[src/rtl/ex_stage_if.sv]
// ID/EX-side operands and control into the execute stage, EX/MEM pipeline register out.
// slave is the execute stage's view; master is the driver/observer side.
interface ex_stage_if #(
    parameter int XLEN = 32
);
    logic [XLEN-1:0] alu_input1_in;
    logic [XLEN-1:0] alu_input2_in;
    logic [XLEN-1:0] data_memory_store_in;
    logic [2:0]      alu_control_in;
    logic            reg_write_in;
    logic [4:0]      rd_address_in;
    logic            data_mem_write_in;
    logic [1:0]      alu_or_load_or_pc_plus_four_in;
    logic [XLEN-1:0] pc_plus_four_in;

    logic [XLEN-1:0] alu_result_out;
    logic [XLEN-1:0] data_memory_store_out;
    logic            reg_write_out;
    logic [4:0]      rd_address_out;
    logic            data_mem_write_out;
    logic [1:0]      alu_or_load_or_pc_plus_four_out;
    logic [XLEN-1:0] pc_plus_four_out;

    modport slave (
        input  alu_input1_in, alu_input2_in, data_memory_store_in, alu_control_in,
               reg_write_in, rd_address_in, data_mem_write_in,
               alu_or_load_or_pc_plus_four_in, pc_plus_four_in,
        output alu_result_out, data_memory_store_out, reg_write_out, rd_address_out,
               data_mem_write_out, alu_or_load_or_pc_plus_four_out, pc_plus_four_out
    );

    modport master (
        output alu_input1_in, alu_input2_in, data_memory_store_in, alu_control_in,
               reg_write_in, rd_address_in, data_mem_write_in,
               alu_or_load_or_pc_plus_four_in, pc_plus_four_in,
        input  alu_result_out, data_memory_store_out, reg_write_out, rd_address_out,
               data_mem_write_out, alu_or_load_or_pc_plus_four_out, pc_plus_four_out
    );
endinterface

[src/rtl/ex_stage.sv]
// Execute stage: single-cycle ALU ops plus an iterative shift-add multiplier (1 bit/cycle)
// that stalls upstream and feeds bubbles into EX/MEM until the product is ready.
module ex_stage #(
    parameter int XLEN    = 32,
    parameter int SHAMT_W = 5
) (
    input  logic        clk,
    input  logic        reset,
    input  logic        flush,
    output logic        stall_out,
    ex_stage_if.slave   bus
);
    localparam logic [0:0] IDLE = 1'b0;
    localparam logic [0:0] BUSY = 1'b1;

    localparam logic [2:0] OP_ADD = 3'b000;
    localparam logic [2:0] OP_SUB = 3'b001;
    localparam logic [2:0] OP_AND = 3'b010;
    localparam logic [2:0] OP_OR  = 3'b011;
    localparam logic [2:0] OP_XOR = 3'b100;
    localparam logic [2:0] OP_SLT = 3'b101;
    localparam logic [2:0] OP_SLL = 3'b110;
    localparam logic [2:0] OP_MUL = 3'b111;

    localparam logic [SHAMT_W-1:0] LAST = SHAMT_W'(XLEN - 1);

    logic [0:0]         state;
    logic [SHAMT_W-1:0] count;
    logic [XLEN-1:0]    acc;
    logic [XLEN-1:0]    mcand;
    logic [XLEN-1:0]    mplier;

    // Fields of the multiply instruction, held while ID_EX is frozen
    logic [XLEN-1:0]    l_store;
    logic               l_reg_write;
    logic [4:0]         l_rd;
    logic               l_mem_write;
    logic [1:0]         l_wb_sel;
    logic [XLEN-1:0]    l_pc4;

    logic [XLEN-1:0]    alu_result;
    logic [XLEN-1:0]    next_acc;
    logic               last;
    logic               is_mul;

    assign is_mul   = (bus.alu_control_in == OP_MUL);
    assign last     = (count == LAST);
    assign next_acc = acc + (mplier[0] ? mcand : '0);

    assign stall_out = !flush && (((state == IDLE) && is_mul) || ((state == BUSY) && !last));

    always_comb begin
        alu_result = '0;
        unique case (bus.alu_control_in)
            OP_ADD: alu_result = bus.alu_input1_in + bus.alu_input2_in;
            OP_SUB: alu_result = bus.alu_input1_in - bus.alu_input2_in;
            OP_AND: alu_result = bus.alu_input1_in & bus.alu_input2_in;
            OP_OR:  alu_result = bus.alu_input1_in | bus.alu_input2_in;
            OP_XOR: alu_result = bus.alu_input1_in ^ bus.alu_input2_in;
            OP_SLT: alu_result = {{(XLEN-1){1'b0}},
                                  ($signed(bus.alu_input1_in) < $signed(bus.alu_input2_in))};
            OP_SLL: alu_result = bus.alu_input1_in << bus.alu_input2_in[SHAMT_W-1:0];
            OP_MUL: alu_result = '0;
            default: alu_result = '0;
        endcase
    end

    always_ff @(posedge clk) begin
        if (reset) begin
            state                               <= IDLE;
            count                               <= '0;
            acc                                 <= '0;
            mcand                               <= '0;
            mplier                              <= '0;
            l_store                             <= '0;
            l_reg_write                         <= 1'b0;
            l_rd                                <= '0;
            l_mem_write                         <= 1'b0;
            l_wb_sel                            <= '0;
            l_pc4                               <= '0;
            bus.alu_result_out                  <= '0;
            bus.data_memory_store_out           <= '0;
            bus.reg_write_out                   <= 1'b0;
            bus.rd_address_out                  <= '0;
            bus.data_mem_write_out              <= 1'b0;
            bus.alu_or_load_or_pc_plus_four_out <= '0;
            bus.pc_plus_four_out                <= '0;
        end else begin
            // Bubble by default; the branches below override when a real result retires
            bus.alu_result_out                  <= '0;
            bus.data_memory_store_out           <= '0;
            bus.reg_write_out                   <= 1'b0;
            bus.rd_address_out                  <= '0;
            bus.data_mem_write_out              <= 1'b0;
            bus.alu_or_load_or_pc_plus_four_out <= '0;
            bus.pc_plus_four_out                <= '0;

            if (flush) begin
                state <= IDLE;
                count <= '0;
            end else if (state == IDLE) begin
                if (is_mul) begin
                    mcand       <= bus.alu_input1_in;
                    mplier      <= bus.alu_input2_in;
                    acc         <= '0;
                    count       <= '0;
                    l_store     <= bus.data_memory_store_in;
                    l_reg_write <= bus.reg_write_in;
                    l_rd        <= bus.rd_address_in;
                    l_mem_write <= bus.data_mem_write_in;
                    l_wb_sel    <= bus.alu_or_load_or_pc_plus_four_in;
                    l_pc4       <= bus.pc_plus_four_in;
                    state       <= BUSY;
                end else begin
                    bus.alu_result_out                  <= alu_result;
                    bus.data_memory_store_out           <= bus.data_memory_store_in;
                    bus.reg_write_out                   <= bus.reg_write_in;
                    bus.rd_address_out                  <= bus.rd_address_in;
                    bus.data_mem_write_out              <= bus.data_mem_write_in;
                    bus.alu_or_load_or_pc_plus_four_out <= bus.alu_or_load_or_pc_plus_four_in;
                    bus.pc_plus_four_out                <= bus.pc_plus_four_in;
                end
            end else begin
                acc    <= next_acc;
                mcand  <= mcand << 1;
                mplier <= mplier >> 1;
                count  <= count + SHAMT_W'(1);
                if (last) begin
                    bus.alu_result_out                  <= next_acc;
                    bus.data_memory_store_out           <= l_store;
                    bus.reg_write_out                   <= l_reg_write;
                    bus.rd_address_out                  <= l_rd;
                    bus.data_mem_write_out              <= l_mem_write;
                    bus.alu_or_load_or_pc_plus_four_out <= l_wb_sel;
                    bus.pc_plus_four_out                <= l_pc4;
                    count                               <= '0;
                    state                               <= IDLE;
                end
            end
        end
    end
endmodule

[src/flat_wrapper.sv]
// flat-port wrapper written by rule: the top's interface ports become plain ports
module ex_stage_flat 
#(
    parameter int XLEN    = 32,
    parameter int SHAMT_W = 5
)
  (clk, reset, flush, stall_out, bus_alu_input1_in, bus_alu_input2_in, bus_data_memory_store_in, bus_alu_control_in, bus_reg_write_in, bus_rd_address_in, bus_data_mem_write_in, bus_alu_or_load_or_pc_plus_four_in, bus_pc_plus_four_in, bus_alu_result_out, bus_data_memory_store_out, bus_reg_write_out, bus_rd_address_out, bus_data_mem_write_out, bus_alu_or_load_or_pc_plus_four_out, bus_pc_plus_four_out);
  ex_stage_if #(.XLEN(XLEN)) bus_i ();
  input  logic clk;
  input  logic reset;
  input  logic flush;
  output logic stall_out;
  input wire logic [$bits(bus_i.alu_input1_in)-1:0] bus_alu_input1_in;
  input wire logic [$bits(bus_i.alu_input2_in)-1:0] bus_alu_input2_in;
  input wire logic [$bits(bus_i.data_memory_store_in)-1:0] bus_data_memory_store_in;
  input wire logic [$bits(bus_i.alu_control_in)-1:0] bus_alu_control_in;
  input wire logic [$bits(bus_i.reg_write_in)-1:0] bus_reg_write_in;
  input wire logic [$bits(bus_i.rd_address_in)-1:0] bus_rd_address_in;
  input wire logic [$bits(bus_i.data_mem_write_in)-1:0] bus_data_mem_write_in;
  input wire logic [$bits(bus_i.alu_or_load_or_pc_plus_four_in)-1:0] bus_alu_or_load_or_pc_plus_four_in;
  input wire logic [$bits(bus_i.pc_plus_four_in)-1:0] bus_pc_plus_four_in;
  output wire logic [$bits(bus_i.alu_result_out)-1:0] bus_alu_result_out;
  output wire logic [$bits(bus_i.data_memory_store_out)-1:0] bus_data_memory_store_out;
  output wire logic [$bits(bus_i.reg_write_out)-1:0] bus_reg_write_out;
  output wire logic [$bits(bus_i.rd_address_out)-1:0] bus_rd_address_out;
  output wire logic [$bits(bus_i.data_mem_write_out)-1:0] bus_data_mem_write_out;
  output wire logic [$bits(bus_i.alu_or_load_or_pc_plus_four_out)-1:0] bus_alu_or_load_or_pc_plus_four_out;
  output wire logic [$bits(bus_i.pc_plus_four_out)-1:0] bus_pc_plus_four_out;
  assign bus_i.alu_input1_in = bus_alu_input1_in;
  assign bus_i.alu_input2_in = bus_alu_input2_in;
  assign bus_i.data_memory_store_in = bus_data_memory_store_in;
  assign bus_i.alu_control_in = bus_alu_control_in;
  assign bus_i.reg_write_in = bus_reg_write_in;
  assign bus_i.rd_address_in = bus_rd_address_in;
  assign bus_i.data_mem_write_in = bus_data_mem_write_in;
  assign bus_i.alu_or_load_or_pc_plus_four_in = bus_alu_or_load_or_pc_plus_four_in;
  assign bus_i.pc_plus_four_in = bus_pc_plus_four_in;
  assign bus_alu_result_out = bus_i.alu_result_out;
  assign bus_data_memory_store_out = bus_i.data_memory_store_out;
  assign bus_reg_write_out = bus_i.reg_write_out;
  assign bus_rd_address_out = bus_i.rd_address_out;
  assign bus_data_mem_write_out = bus_i.data_mem_write_out;
  assign bus_alu_or_load_or_pc_plus_four_out = bus_i.alu_or_load_or_pc_plus_four_out;
  assign bus_pc_plus_four_out = bus_i.pc_plus_four_out;
  ex_stage #(.XLEN(XLEN), .SHAMT_W(SHAMT_W)) u_core (.clk(clk), .reset(reset), .flush(flush), .stall_out(stall_out), .bus(bus_i));
endmodule
[config.mk]
export PLATFORM = asap7
export DESIGN_NAME = ex_stage_flat
export DESIGN_NICKNAME = d
export VERILOG_FILES = /design/src/rtl/ex_stage_if.sv /design/src/rtl/ex_stage.sv /design/src/flat_wrapper.sv
export SDC_FILE = /design/constraint.sdc
export NUM_CORES = 1
export LEC_CHECK = 0
export BUFFER_PORTS_ARGS = -buffer_cell BUFx2_ASAP7_75t_R
export CORE_MARGIN = 3
export CORE_UTILIZATION = 50
export CORNER = BC
export CTS_CLUSTER_SIZE = 30
export DETAILED_ROUTE_END_ITERATION = 12
export GPL_ROUTABILITY_DRIVEN = 0
export PLACE_DENSITY_LB_ADDON = 0.25
export SYNTH_ARGS = -nofsm -noshare
export SYNTH_HDL_FRONTEND = slang
export SYNTH_SLANG_ARGS = --single-unit
[constraint.sdc]
# times in ps, capacitances in fF
create_clock -name clk -period 560 [get_ports clk]
set_clock_uncertainty 5 [all_clocks]
set_input_delay 112 -clock clk [delete_from_list [all_inputs] [get_ports clk]]
set_output_delay 112 -clock clk [all_outputs]
set_load 2 [all_outputs]
# Yosys cells after proc, flatten, opt, wreduce, memory -nomap -nowiden
# Index checks and enable logic that the tools add are counted.
[op_classes]
add_sub_neg = 4
n_mul = 0
div = 0
n_lt_le_gt_ge = 1
n_eq_ne = 8
shifts = 1
n_mux = 35
bitwise_logic = 5
n_reduce_logical = 11
[op_table]
columns = ["cell", "n"]
rows = [
  ["$mux 32", 16],
  ["$pmux 32 s7", 1],
  ["$add 32x32->32", 2],
  ["$and 32x32->32", 1],
  ["$lt 32x32->1", 1],
  ["$or 32x32->32", 1],
  ["$shl 32x5->32", 1],
  ["$sub 32x32->32", 1],
  ["$xor 32x32->32", 1],
  ["$mux 5", 6],
  ["$eq 3x3->1 const B", 4],
  ["$mux 1", 9],
  ["$eq 3x2->1 const B", 2],
  ["$mux 2", 3],
  ["$add 5x1->5 const B", 1],
  ["$eq 5x5->1 const B", 1],
  ["$eq 3x1->1 const B", 1],
  ["$logic_and 1x1->1", 3],
  ["$logic_not 3->1", 1],
  ["$reduce_and 3->1", 1],
  ["$logic_not 1->1", 2],
  ["$not 1->1", 2],
  ["$reduce_and 2->1", 1],
  ["$reduce_bool 2->1", 1],
  ["2 further kinds", 2],
]
[totals]
regBits = 280
latch_bits = 0
ramBits = 0
romBits = 0
input_bits = 143
out_inout_bits = 106
wordCells = 83
mem_count = 0

# Longest topological paths before layout
# Gate-level depths: netlist (run 1).
[depth]
depth_word = 5
ltp_mapped = 17
mapped_depth_nobuf = 16

# Worst setup path after synthesis (run 1)
# OpenSTA, ideal clock, no wires.
[synth_path]
kind = "input to register"
from = "in bus_alu_input2_in[4]"
to = "reg, netlist name u_core.bus.alu_result_out[31]"
setup_time_ps = 9.2
t_arrival_ps = 432.8
required_time_ps = 545.8
setup_slack_ps = 113.0
path_stages = 16
n_path_buf = 1
cell_sequence = "BUFx3 XOR2x2 AOI211x1 OA31x2 OR3x1 AO21x1 AO21x1 AO21x1 AOI21x1 MAJx2 MAJx2 FAx1 AO21x1 AO22x1 OA21x2 AO221x1"
[synth_via]
elab_chain_cells = 4
elab_cells_between_ends = 6
cone_classes = "add/sub (2); shift (1); mux (3)"
[synth_rtl]
columns = ["item", "line", "source"]
rows = [
  ["start, declared", "flat_wrapper.sv:14", "input wire logic [$bits(bus_i.alu_input2_in)-1:0] bus_alu_input2_in;"],
  ["$sub 32x32->32 (tied with other cells)", "ex_stage.sv:56", "OP_SUB: alu_result = bus.alu_input1_in - bus.alu_input2_in;"],
  ["$pmux 32 s7 *", "ex_stage.sv:54", "unique case (bus.alu_control_in)"],
  ["$mux 32 *", "ex_stage.sv:102", "if (is_mul) begin"],
  ["$mux 32 *", "ex_stage.sv:101", "end else if (state == IDLE) begin"],
]
# Mark *: on every way between the ends. The rest lies on a longest branch, timed or not.
# A chain may end at the register's enable or synchronous reset.

# Final worst setup path (run 1)
[layout_path]
from = "reg u_core.state"
to = "out stall_out"
[layout_via]
elab_chain_cells = 4
elab_cells_between_ends = 5
cone_classes = "bitwise (1); reduce/logical (4)"
[layout_rtl]
columns = ["item", "line", "source"]
rows = [
  ["start, declared", "ex_stage.sv:27", "logic [0:0] state;"],
  ["start signal, assigned", "ex_stage.sv:70", "state <= IDLE;"],
  ["start signal, assigned", "ex_stage.sv:99", "state <= IDLE;"],
  ["start signal, assigned", "ex_stage.sv:113", "state <= BUSY;"],
  ["$not 1->1 (no source line)", "-", ""],
  ["$logic_and 1x1->1", "ex_stage.sv:50", "assign stall_out = !flush && (((state == IDLE) && is_mul) || ((state == BUSY) && !last));"],
  ["$logic_or 1x1->1 *", "ex_stage.sv:50", ""],
  ["$logic_and 1x1->1 *", "ex_stage.sv:50", ""],
  ["end, declared", "flat_wrapper.sv:12", "output logic stall_out;"],
]
# Marks and branches as above.

==> summary.md, run 1 <==
| Metric | Value |
|---|---|
| Post-CTS resize count | `0` |
| Worst path max stage delay | `~76 ps` |
| IR drop worst, VDD | `3.10 mV` |
| Overall die height | `31.4 um` |
| Worst slew pin tran | `260 ps` |
| Hold Path Class | `reg2reg` |
| Final antenna-violating net count | `0` |
| Vias in the first global route | `22.5k` |
| Via count | `approximately 27k` |
| Number of placed instances, taps included | `just under 3k` |
| Flop2flop setup slack | `150 ps` |
| RSZ-0062 raised after global routing | `false` |
| Cells after Synth | `approximately 2.7k` |
| Crit path time final | `436 ps` |
| Fillers | `3257` |
| Crit path DAT | `319 ps` |
| Post-synth top cells | `331 x INVx1, 280 x DFFHQNx1, 220 x BUFx2, 220 x OA211x2, 180 x NAND2x1` |
| Final Hold Vio Count | `0` |
| Multi-input logic area | `207 um2` |
| Router iterations before antenna repair | `4` |
| Synth top area cells | `DFFHQNx1 25%, OA211x2 7.9%, BUFx2 5.0%` |
| Final period utilization | `77.9%` |
| DR iter-0 viols | `812` |
| FP Rows | `93` |
| DRC | `0` |
| Fin nets | `2891` |
| Crit path required time | `443 ps` |
| Worst Path Max Fanout | `73` |
| Area of the mapped netlist | `323 um2` |
| Layout cell share with drive strength beyond 1 | `43.3%` |
| R2R depth | `5` |
| Worst path cell trace | `BUFx3 -> AND2x2 -> NOR2x1 -> OA21x2 -> BUFx2` |
| Clock Path Buffers | `3` |
| Total GRT Usage | `~11%` |
| Mapped Nets | `2849` |
| Worst rel slew slack | `18.8%` |
| Total gr overflow | `0` |
| CTS tree | `done` |
| Largest net degree at the start of global routing | `86` |
| Final setup viols | `0` |
| WS Path Type | `reg2out` |
| Die area | `987 um2` |
| Dpl cell area | `331 um2` |
| Initial Util | `50.7%` |
| CP Capture Type | `output pin` |
| Latest clock arrival within the worst-skew pair | `73 ps` |
| TritonCTS Buffers | `18` |
| Lkg Pwr | `around 220 nW` |
| Die width | `31.4 um` |
| Ys async rst share | `0%` |
| Final Instance Area | `340 um2` |
| Drt total wl | `around 9400 um` |
| H-tree Lvls | `1` |
| Antenna cell count | `0` |
| FF/Latch Area | `81.7 um2` |
| Mapped Avg Cell Area | `0.119 um2` |
| Reg-to-Reg End | `u_core.bus.pc_plus_four_out[26]` |
| Layout Utilization | `a little over half` |
| Slowest CP cell | `DFFHQNx2` |
| Max-cap viol count | `0` |
| Root Driver | `BUFx8` |
| Most used DFF post-synth | `DFFHQNx1` |
| Post-DP HPWL | `roughly 7000 um` |
| Cts hold-fix bufs | `0` |
| Outcome | `finished, final reports clean` |
| Boundary Pins | `~250` |
| Post-synthesis sequential area ratio | `between 20% and 30%` |
| Worst setup SP type | `register` |
| Setup total negative slack | `0 ps` |
| First-pass GRT wire length | `13700 um` |
| Area grow syn2layout | `5.22%` |
| Worst setup path end | `stall_out` |
| Synthesized flop and latch total | `between 200 and 300` |
| Share of the synthesized area in the top cell type | `between 20% and 30%` |
| Yosys top cell by area | `DFFHQNx1` |
| Clock sinks | `280` |
| Synth unique cells | `49` |
| Most frequent cell after synthesis | `INVx1` |
| Wire per inst | `3.16 um` |
| Number of I/O port buffers | `248` |
| Placeable Area | `637 um2` |
| Clock-pin slew on the worst setup and hold paths | `15 ps` |
| Vias per cell | `8.86` |
| Slew Limit Fails | `0` |
| Reg2reg start | `u_core.state` |
| YS warnings | `1` |
| # Post-CTS Setup Buffers | `0` |
| Non-filler cells, final | `2990` |
| Fmax | `2290 MHz` |
| Critical path origin | `u_core.state` |
| PD cells | `5880 nW/um2` |
[cell type report]
type                    count  share of cell area, %
clock buffers              23                   1.79
clock inverters             9                  0.674
inverters                 334                   4.34
multi-input cells        1838                   61.0
flip-flops and latches    280                   24.0
well taps                 233                   2.00
repair buffers            273                   6.15
[how the worst min path moves through the flow]
stage | startpoint | endpoint | depth (start not counted)
floorplan | u_core.mplier[10] | u_core.mplier[10] | 1
global placement | u_core.mplier[12] | u_core.mplier[12] | 1
detailed placement | u_core.mplier[9] | u_core.mplier[9] | 1
CTS | u_core.mplier[11] | u_core.mplier[11] | 1
global route | u_core.mplier[11] | u_core.mplier[11] | 1
finish | u_core.mplier[8] | u_core.mplier[8] | 1
[power breakdown]
group          internal [mW]  switching, mW
Clock                  0.319          0.311
Sequential             0.795         0.0309
Combinational          0.255          0.288
Total                   1.37          0.630
[worst max-delay path: cells and delay by family (launching register included)]
family / cells / cell delay [ps]
buf+inv: 2 / 79
flops: 1 / 76
simple gates: 2 / 53
compound gates: 1 / 18
[cells by family (layout without fill, tap and decap cells)]
logic type | after synthesis | in the layout | synth area share, %
DFF | 280 | 280 | 25.3
adders and majority gates | 116 | 116 | 4.78
xor gates and xnor gates | 136 | 136 | 6.81
and+or+nand+nor | 716 | 716 | 19.6
AOI/OAI and AO/OA | 870 | 870 | 32.9
buffers and inverters | 585 | 639 | 10.6
[layout by cell type, fill, tap and decap left out, types with 7 or more instances in the layout]
cell      Yosys  final
OR2x2        97     96
NOR2x1      102    100
AO222x2       7      7
OA31x2        7      7
OR4x1        25     25
OA211x2     220    220
XNOR2x1      11     11
AO22x1       13     13
AOI22x1       8      8
AO32x1      113    113
NAND2x1     180    180
AO221x1      47     47
OR3x1       100    100
AO21x1      153    152
XNOR2x2      88     88
OA222x2       7      7
BUFx3        21     16
BUFx6f        7      8
OA21x2       98     98
XOR2x2       37     37
AO211x2       7      7
AOI21x1      36     36
AND3x1       37     37
OAI21x1      32     32
INVx1       331    329
AOI211x1     75     75
OAI22x1      14     14
AND2x2      163    163
DFFHQNx1    280    278
OA22x2       16     16
MAJx2       113    113
BUFx2       220    252
BUFx16f       0     15
[per-stage QoR]
stage / setup WS [ps] / power [mW] / hold WS [ps]
5_1_grt: 115 / 2.04 / 35.0
3_3_place_gp: 66.9 / 1.38 / 34.1
3_5_place_dp: 64.1 / 1.38 / 34.1
6_report: 124 / 2.00 / 34.5
4_1_cts: 118 / 2.00 / 34.7
2_1_floorplan: 113 / 1.29 / 32.9
[state kept, by name, summed over array words and instances, names as in the netlist, 2 cells and up]
signal and count:
u_core.l_pc4 32, u_core.mcand 32, u_core.bus.data_memory_store_out 32, u_core.bus.alu_result_out 32, u_core.l_rd 5, u_core.l_wb_sel 2, u_core.bus.pc_plus_four_out 32, u_core.l_store 32
u_core.bus.rd_address_out 5, u_core.acc 32, u_core.mplier 32, u_core.count 5, u_core.bus.alu_or_load_or_pc_plus_four_out 2
[per-layer routing]
metal / track usage (%) / routed length, um / up-vias
M1: - / - / 9533
M7: 0 / 0 / -
M5: 2.29 / 339 / 7
M2: 25.5 / 3510 / 14500
M3: 20.4 / 4250 / 2203
M4: 4.16 / 1340 / 212
M6: 0 / 2 / 0
Power figures use the tool's default switching activity.
==> inputs of run 2 (changes only) <==
==> constraint.sdc (replaced) <==
# times in ps, capacitances in fF
create_clock -name clk -period 421 [get_ports clk]
set_clock_uncertainty 5 [all_clocks]
set_input_delay 84.2 -clock clk [delete_from_list [all_inputs] [get_ports clk]]
set_output_delay 84.2 -clock clk [all_outputs]
set_load 2 [all_outputs]
==> summary.md, run 2 (synthesis results as in run 1) <==
| Metric | Value |
|---|---|
| Worst setup SP type | `register` |
| WL M4 | `1350 um (+0.30%)` |
| CTS tree | `done` |
| H-tree Lvls | `1 (unchanged)` |
| Most common cell after layout, fill and taps aside | `INVx1` |
| Clock Path Buffers | `3 (unchanged)` |
| Root Driver | `BUFx8` |
| Overall die height | `31.4 um (unchanged)` |
| Worst rel slew slack | `9.08% (-9.7 points)` |
| Most frequent cells in the layout | `329 x INVx1, 278 x DFFHQNx1, 248 x BUFx2, 220 x OA211x2, 180 x NAND2x1` |
| Cts hold-fix bufs | `0 (unchanged)` |
| Placeable Area | `637 um2 (unchanged)` |
| Non-filler cells, final | `3069 (+2.6%)` |
| Layout Utilization | `54.4% (+1.1 points)` |
| Hold Path Class | `in2reg` |
| Via count | `26.9k (+1.5%)` |
| IR drop worst, VDD | `4.72 mV (+52%)` |
| DRC | `0 (unchanged)` |
| Worst path max stage delay | `80 ps (+4 ps)` |
| Area grow syn2layout | `7.38%` |
| Boundary Pins | `249 (unchanged)` |
| Crit path required time | `474 ps (+31 ps)` |
| Clock sinks | `280 (unchanged)` |
| First-pass GRT wire length | `13800 um (+0.85%)` |
| Antenna cell count | `0 (unchanged)` |
| WL M2 | `3510 um (unchanged)` |
| Dpl cell area | `339 um2 (+2.2%)` |
| Die area | `987 um2 (unchanged)` |
| Drt total wl | `9450 um (+0.11%)` |
| Post-CTS resize count | `0 (unchanged)` |
| Post-DP HPWL | `7080 um (+1.2%)` |
| Fin nets | `2972 (+2.8%)` |
| Outcome | `finished, final reports clean` |
| M3 wire length | `4290 um (+0.94%)` |
| Number of placed instances, taps included | `3040 (+2.8%)` |
| Initial Util | `50.7% (unchanged)` |
| Lkg Pwr | `227 nW (+3.0%)` |
| Final Instance Area | `347 um2 (+2.0%)` |
| Die width | `31.4 um (unchanged)` |
| Max-cap viol count | `0 (unchanged)` |
| Final setup viols | `0 (unchanged)` |
| RSZ-0062 raised after global routing | `false` |
| Final antenna-violating net count | `0 (unchanged)` |
| Hold slack | `19.1 ps (-15.4 ps)` |
| Fillers | `3268 (+0.34%)` |
| Clock-pin slew on the worst setup and hold paths | `22 ps (+7 ps)` |
| Worst Path Max Fanout | `32 (-56%)` |
| FP Rows | `93 (unchanged)` |
| PD cells | `7900 nW/um2 (+34%)` |
| Total GRT Usage | `10.8% (+0.012 points)` |
| Crit path time final | `364 ps` |
| Latest clock arrival within the worst-skew pair | `70 ps (-3 ps)` |
| Vias per cell | `8.76 (-1.2%)` |
| WS Path Type | `reg2reg` |
| Wire per inst | `3.08 um (-2.5%)` |
| Worst slew pin tran | `291 ps (+31.1 ps)` |
| Worst path cell trace | `INVx5 -> OAI21x1 -> OA211x2 -> AO221x2 -> OA211x2 -> OA22x2 -> OA21x2 -> OA21x2 -> XNOR2x1 -> AO221x2` |
| Router iterations before antenna repair | `4 (unchanged)` |
| Largest net degree at the start of global routing | `165 (+92%)` |
| Final period utilization | `approximately 86%` |
| CP Capture Type | `register` |
| Number of I/O port buffers | `248 (unchanged)` |
| Crit path DAT | `417 ps (+97 ps)` |
| CP Buf/Inv Count | `1 (-1)` |
| Vias in the first global route | `23.1k (+2.7%)` |
| Total gr overflow | `0 (unchanged)` |
| Layout cell share with drive strength beyond 1 | `44.9% (+1.6 points)` |
| DR iter-0 viols | `843 (+3.8%)` |
| Slowest CP cell | `DFFHQNx2` |
| # Post-CTS Setup Buffers | `0 (unchanged)` |
| Fmax | `2750 MHz` |
| Family with the most delay on the worst path | `compound AO/OA/AOI/OAI gates` |
| Slew Limit Fails | `0 (unchanged)` |
| Final Hold Vio Count | `0 (unchanged)` |
| TritonCTS Buffers | `17 (-1)` |
==> run 2: changes by cell type in the layout (fill, tap and decap cells not counted), sizes merged <==
cell	before	now
CKINVDC	6	2
INV	337	339
BUF	296	377
==> run 2: per-stage QoR <==
| stage | setup slack (ps) | setup TNS [ps] | total power [mW] |
|---|---|---|---|
| 2_1_floorplan | 1.76 | 0 | 1.72 |
| 5_1_grt | 49.3 | 0 | 2.80 |
| 4_1_cts | 60.9 | 0 | 2.74 |
| 6_report | 57.0 | 0 | 2.74 |
| 3_3_place_gp | -0.189 | -0.189 | 1.86 |
| 3_5_place_dp | -3.21 | -5.47 | 1.87 |
==> run 2: path summary, 6_finish.rpt <==
check,start,end,slack [ps],cells after the start
worst max register to register,u_core.mplier[0],u_core.bus.alu_result_out[29],57,10
worst max-delay path,u_core.mplier[0],u_core.bus.alu_result_out[29],57,10
worst min-delay path,bus_data_memory_store_in[4],u_core.bus.data_memory_store_out[4],19,2
worst min register to register,u_core.mplier[5],u_core.mplier[5],34,1
==> run 2: worst reg2reg max path, stage delays in order, from the launching register on <==
cell and delay (ps):
DFFHQNx2 80, INVx5 43, OAI21x1 21, OA211x2 32, AO221x2 31, OA211x2 28, OA22x2 24, OA21x2 24
OA21x2 22, XNOR2x1 11, AO221x2 28
==> run 2: final cells by class <==
cell class	instances	area [um2]	share of cell area (%)
inverter	334	14.7	4.25
timing repair buffer	355	28.0	8.08
clock inverter	7	1.49	0.429
clock buffer	22	6.68	1.93
tap	233	6.79	1.96
sequential	280	81.7	23.6
multi-input combinational	1838	207	59.8
==> run 2: per-layer routing <==
metal | share of wire, % | up-vias | track usage [%]
M7 | 0 | - | 0
M6 | 0.032 | 0 | 0
M5 | 3.2 | 10 | 2.24
M4 | 14 | 200 | 4.09
M3 | 45 | 2237 | 20.6
M2 | 37 | 14800 | 25.4
M1 | - | 9691 | -
==> run 2: where the power goes <==
group          internal (mW)  total, mW  switching (mW)  leakage (nW)
Clock                  0.475      0.894           0.418          7.67
Sequential              1.06       1.10          0.0404          45.9
Combinational          0.360      0.750           0.390           174
==> inputs of run 3 (changes only) <==
--- a/config.mk
+++ b/config.mk
@@ -12,7 +12,9 @@
 export CTS_CLUSTER_SIZE = 30
 export DETAILED_ROUTE_END_ITERATION = 12
 export GPL_ROUTABILITY_DRIVEN = 0
+export MAX_ROUTING_LAYER = M5
 export PLACE_DENSITY_LB_ADDON = 0.25
+export RECOVER_POWER = 25
 export SYNTH_ARGS = -nofsm -noshare
 export SYNTH_HDL_FRONTEND = slang
 export SYNTH_SLANG_ARGS = --single-unit
==> summary.md, run 3 (synthesis results as in run 1) <==
| Metric | Value |
|---|---|
| Slowest CP cell | `DFFHQNx1` |
| Fin nets | `2973 (+0.034%)` |
| Layout cell share with drive strength beyond 1 | `44.9% (about the same)` |
| Die area | `987 um2 (unchanged)` |
| Via count | `26.5k (-1.3%)` |
| Most common cell after layout, fill and taps aside | `INVx1` |
| Die width | `31.4 um (unchanged)` |
| Clock Path Buffers | `3 (unchanged)` |
| Drt total wl | `9410 um (-0.49%)` |
| Root Driver | `BUFx8` |
| H-tree Lvls | `1 (unchanged)` |
| Cts hold-fix bufs | `0 (unchanged)` |
| Wire per inst | `3.06 um (-0.58%)` |
| PD cells | `7920 nW/um2 (+0.26%)` |
| Worst setup SP type | `register` |
| Placeable Area | `637 um2 (unchanged)` |
| Post-DP HPWL | `7080 um (about the same)` |
| Max-cap viol count | `0 (unchanged)` |
| Fillers | `3330 (+1.9%)` |
| DR iter-0 viols | `834 (-1.1%)` |
| Final Instance Area | `347 um2 (about the same)` |
| Reg2reg start | `u_core.mplier[0]` |
| Post-CTS resize count | `0 (unchanged)` |
| Clock-pin slew on the worst setup and hold paths | `16 ps (-6 ps)` |
| R2R depth | `10 (unchanged)` |
| Overall die height | `31.4 um (unchanged)` |
| Crit path required time | `332 ps (-142 ps)` |
| # Post-CTS Setup Buffers | `0 (unchanged)` |
| Clock sinks | `280 (unchanged)` |
| Min-Delay Endpoint | `u_core.bus.data_memory_store_out[24]` |
| Hold Path Class | `in2reg` |
| Vias per cell | `8.64 (-1.4%)` |
| Fmax | `2580 MHz (-6.0%)` |
| Min-Delay Startpoint | `bus_data_memory_store_in[24]` |
| Crit path DAT | `298 ps (-119 ps)` |
| Pwr Total | `2.75 mW (+0.33%)` |
| Crit path time final | `387 ps (+23.2 ps)` |
| TritonCTS Buffers | `18 (+1)` |
| Most frequent cells in the layout | `329 x INVx1, 279 x DFFHQNx1, 248 x BUFx2, 220 x OA211x2, 180 x NAND2x1` |
| Area grow syn2layout | `7.46% (about the same)` |
| Pre-CTS setup slack | `-4.67 ps (-1.45 ps)` |
| Largest net degree at the start of global routing | `165 (unchanged)` |
| Final period utilization | `92.0% (+5.5 points)` |
| Total gr overflow | `0 (unchanged)` |
| WHS Path Cells | `2 (unchanged)` |
| CP Capture Type | `output pin` |
| CTS tree | `done` |
| Worst path max stage delay | `92 ps (+12 ps)` |
| Worst rel slew slack | `15.8% (+6.7 points)` |
| Antenna cell count | `0 (unchanged)` |
| Router iterations before antenna repair | `4 (unchanged)` |
| Layout Utilization | `54.4% (about the same)` |
| Worst path cell trace | `AND2x2 -> NOR2x1 -> OA21x2 -> BUFx2` |
| RSZ-0062 raised after global routing | `false` |
| Hold slack | `17.9 ps (-1.20 ps)` |
| FP Rows | `93 (unchanged)` |
| Flop2flop setup slack | `59 ps (+2 ps)` |
| IR drop worst, VDD | `4.93 mV (+4.5%)` |
| WS Path Type | `reg2out` |
| Worst Path Max Fanout | `27 (-16%)` |
| Total GRT Usage | `14.0% (+3.2 points)` |
| Final setup viols | `0 (unchanged)` |
| Initial Util | `50.7% (unchanged)` |
| Worst slew pin tran | `270 ps (-21.4 ps)` |
| Number of I/O port buffers | `248 (unchanged)` |
| Reg-to-Reg End | `u_core.bus.alu_result_out[25]` |
| Boundary Pins | `249 (unchanged)` |
| Outcome | `finished, final reports clean` |
| Slew Limit Fails | `0 (unchanged)` |
| Lkg Pwr | `227 nW (about the same)` |
| PnR worst setup slack | `33.8 ps (-23.2 ps)` |
| DRC | `0 (unchanged)` |
| Final antenna-violating net count | `0 (unchanged)` |
| Vias in the first global route | `22.9k (-0.67%)` |
| Latest clock arrival within the worst-skew pair | `72 ps (+2 ps)` |
| First-pass GRT wire length | `13700 um (-0.38%)` |
| Dpl cell area | `339 um2 (unchanged)` |
| Final Hold Vio Count | `0 (unchanged)` |
[run 3: cell type report]
| type | instances | area [um2] | share of cell area (%) |
|---|---|---|---|
| Timing Repair Buffer | 355 | 28.0 | 8.08 |
| Inverter | 334 | 14.7 | 4.25 |
| Multi-Input combinational cell | 1838 | 207 | 59.7 |
| Clock inverter | 9 | 1.72 | 0.496 |
| Sequential cell | 280 | 81.7 | 23.5 |
| Clock buffer | 23 | 6.71 | 1.93 |
| Tap cell | 233 | 6.79 | 1.96 |
[run 3: per-layer routing]
metal	global-route usage (%)	wire length, um	share of wire, %	vias up
M1	-	-	-	9696
M2	26.0	3620	38	14500
M3	20.5	4250	45	2159
M4	3.33	1220	13	221
M5	2.14	317	3.4	0
M6	-	0	0	0
M7	-	0	0	-
[run 3: where the power goes]
| part | switching, mW | internal, mW | total (mW) |
|---|---|---|---|
| clock | 0.424 | 0.479 | 0.903 |
| sequential | 0.0407 | 1.06 | 1.10 |
| combinational | 0.388 | 0.360 | 0.748 |
[run 3: critical path: cells and delay by family, from the launching register on]
kind	cells	cell delay, ps
buffers and inverters	1	16
AOI/OAI and AO/OA	1	25
DFF	1	92
and+or+nand+nor	2	80
[run 3: stage by stage]
stage | instances | TNS [ps]
6_report | 3072 | 0
2_1_floorplan | 2703 | 0
3_5_place_dp | 3040 | -8.58
4_1_cts | 3072 | 0
5_1_grt | 3072 | 0
3_3_place_gp | 3040 | -0.269
[run 3: worst max path at each step]
stage	from	cells past startpoint	end
2_1_floorplan	bus_alu_input2_in[4]	16	u_core.bus.alu_result_out[31]
3_3_place_gp	bus_alu_input2_in[1]	17	u_core.bus.alu_result_out[0]
3_5_place_dp	bus_alu_input2_in[13]	16	u_core.bus.alu_result_out[31]
4_1_cts	u_core.state	4	stall_out
5_1_grt	u_core.state	4	stall_out
6_report	u_core.state	4	stall_out
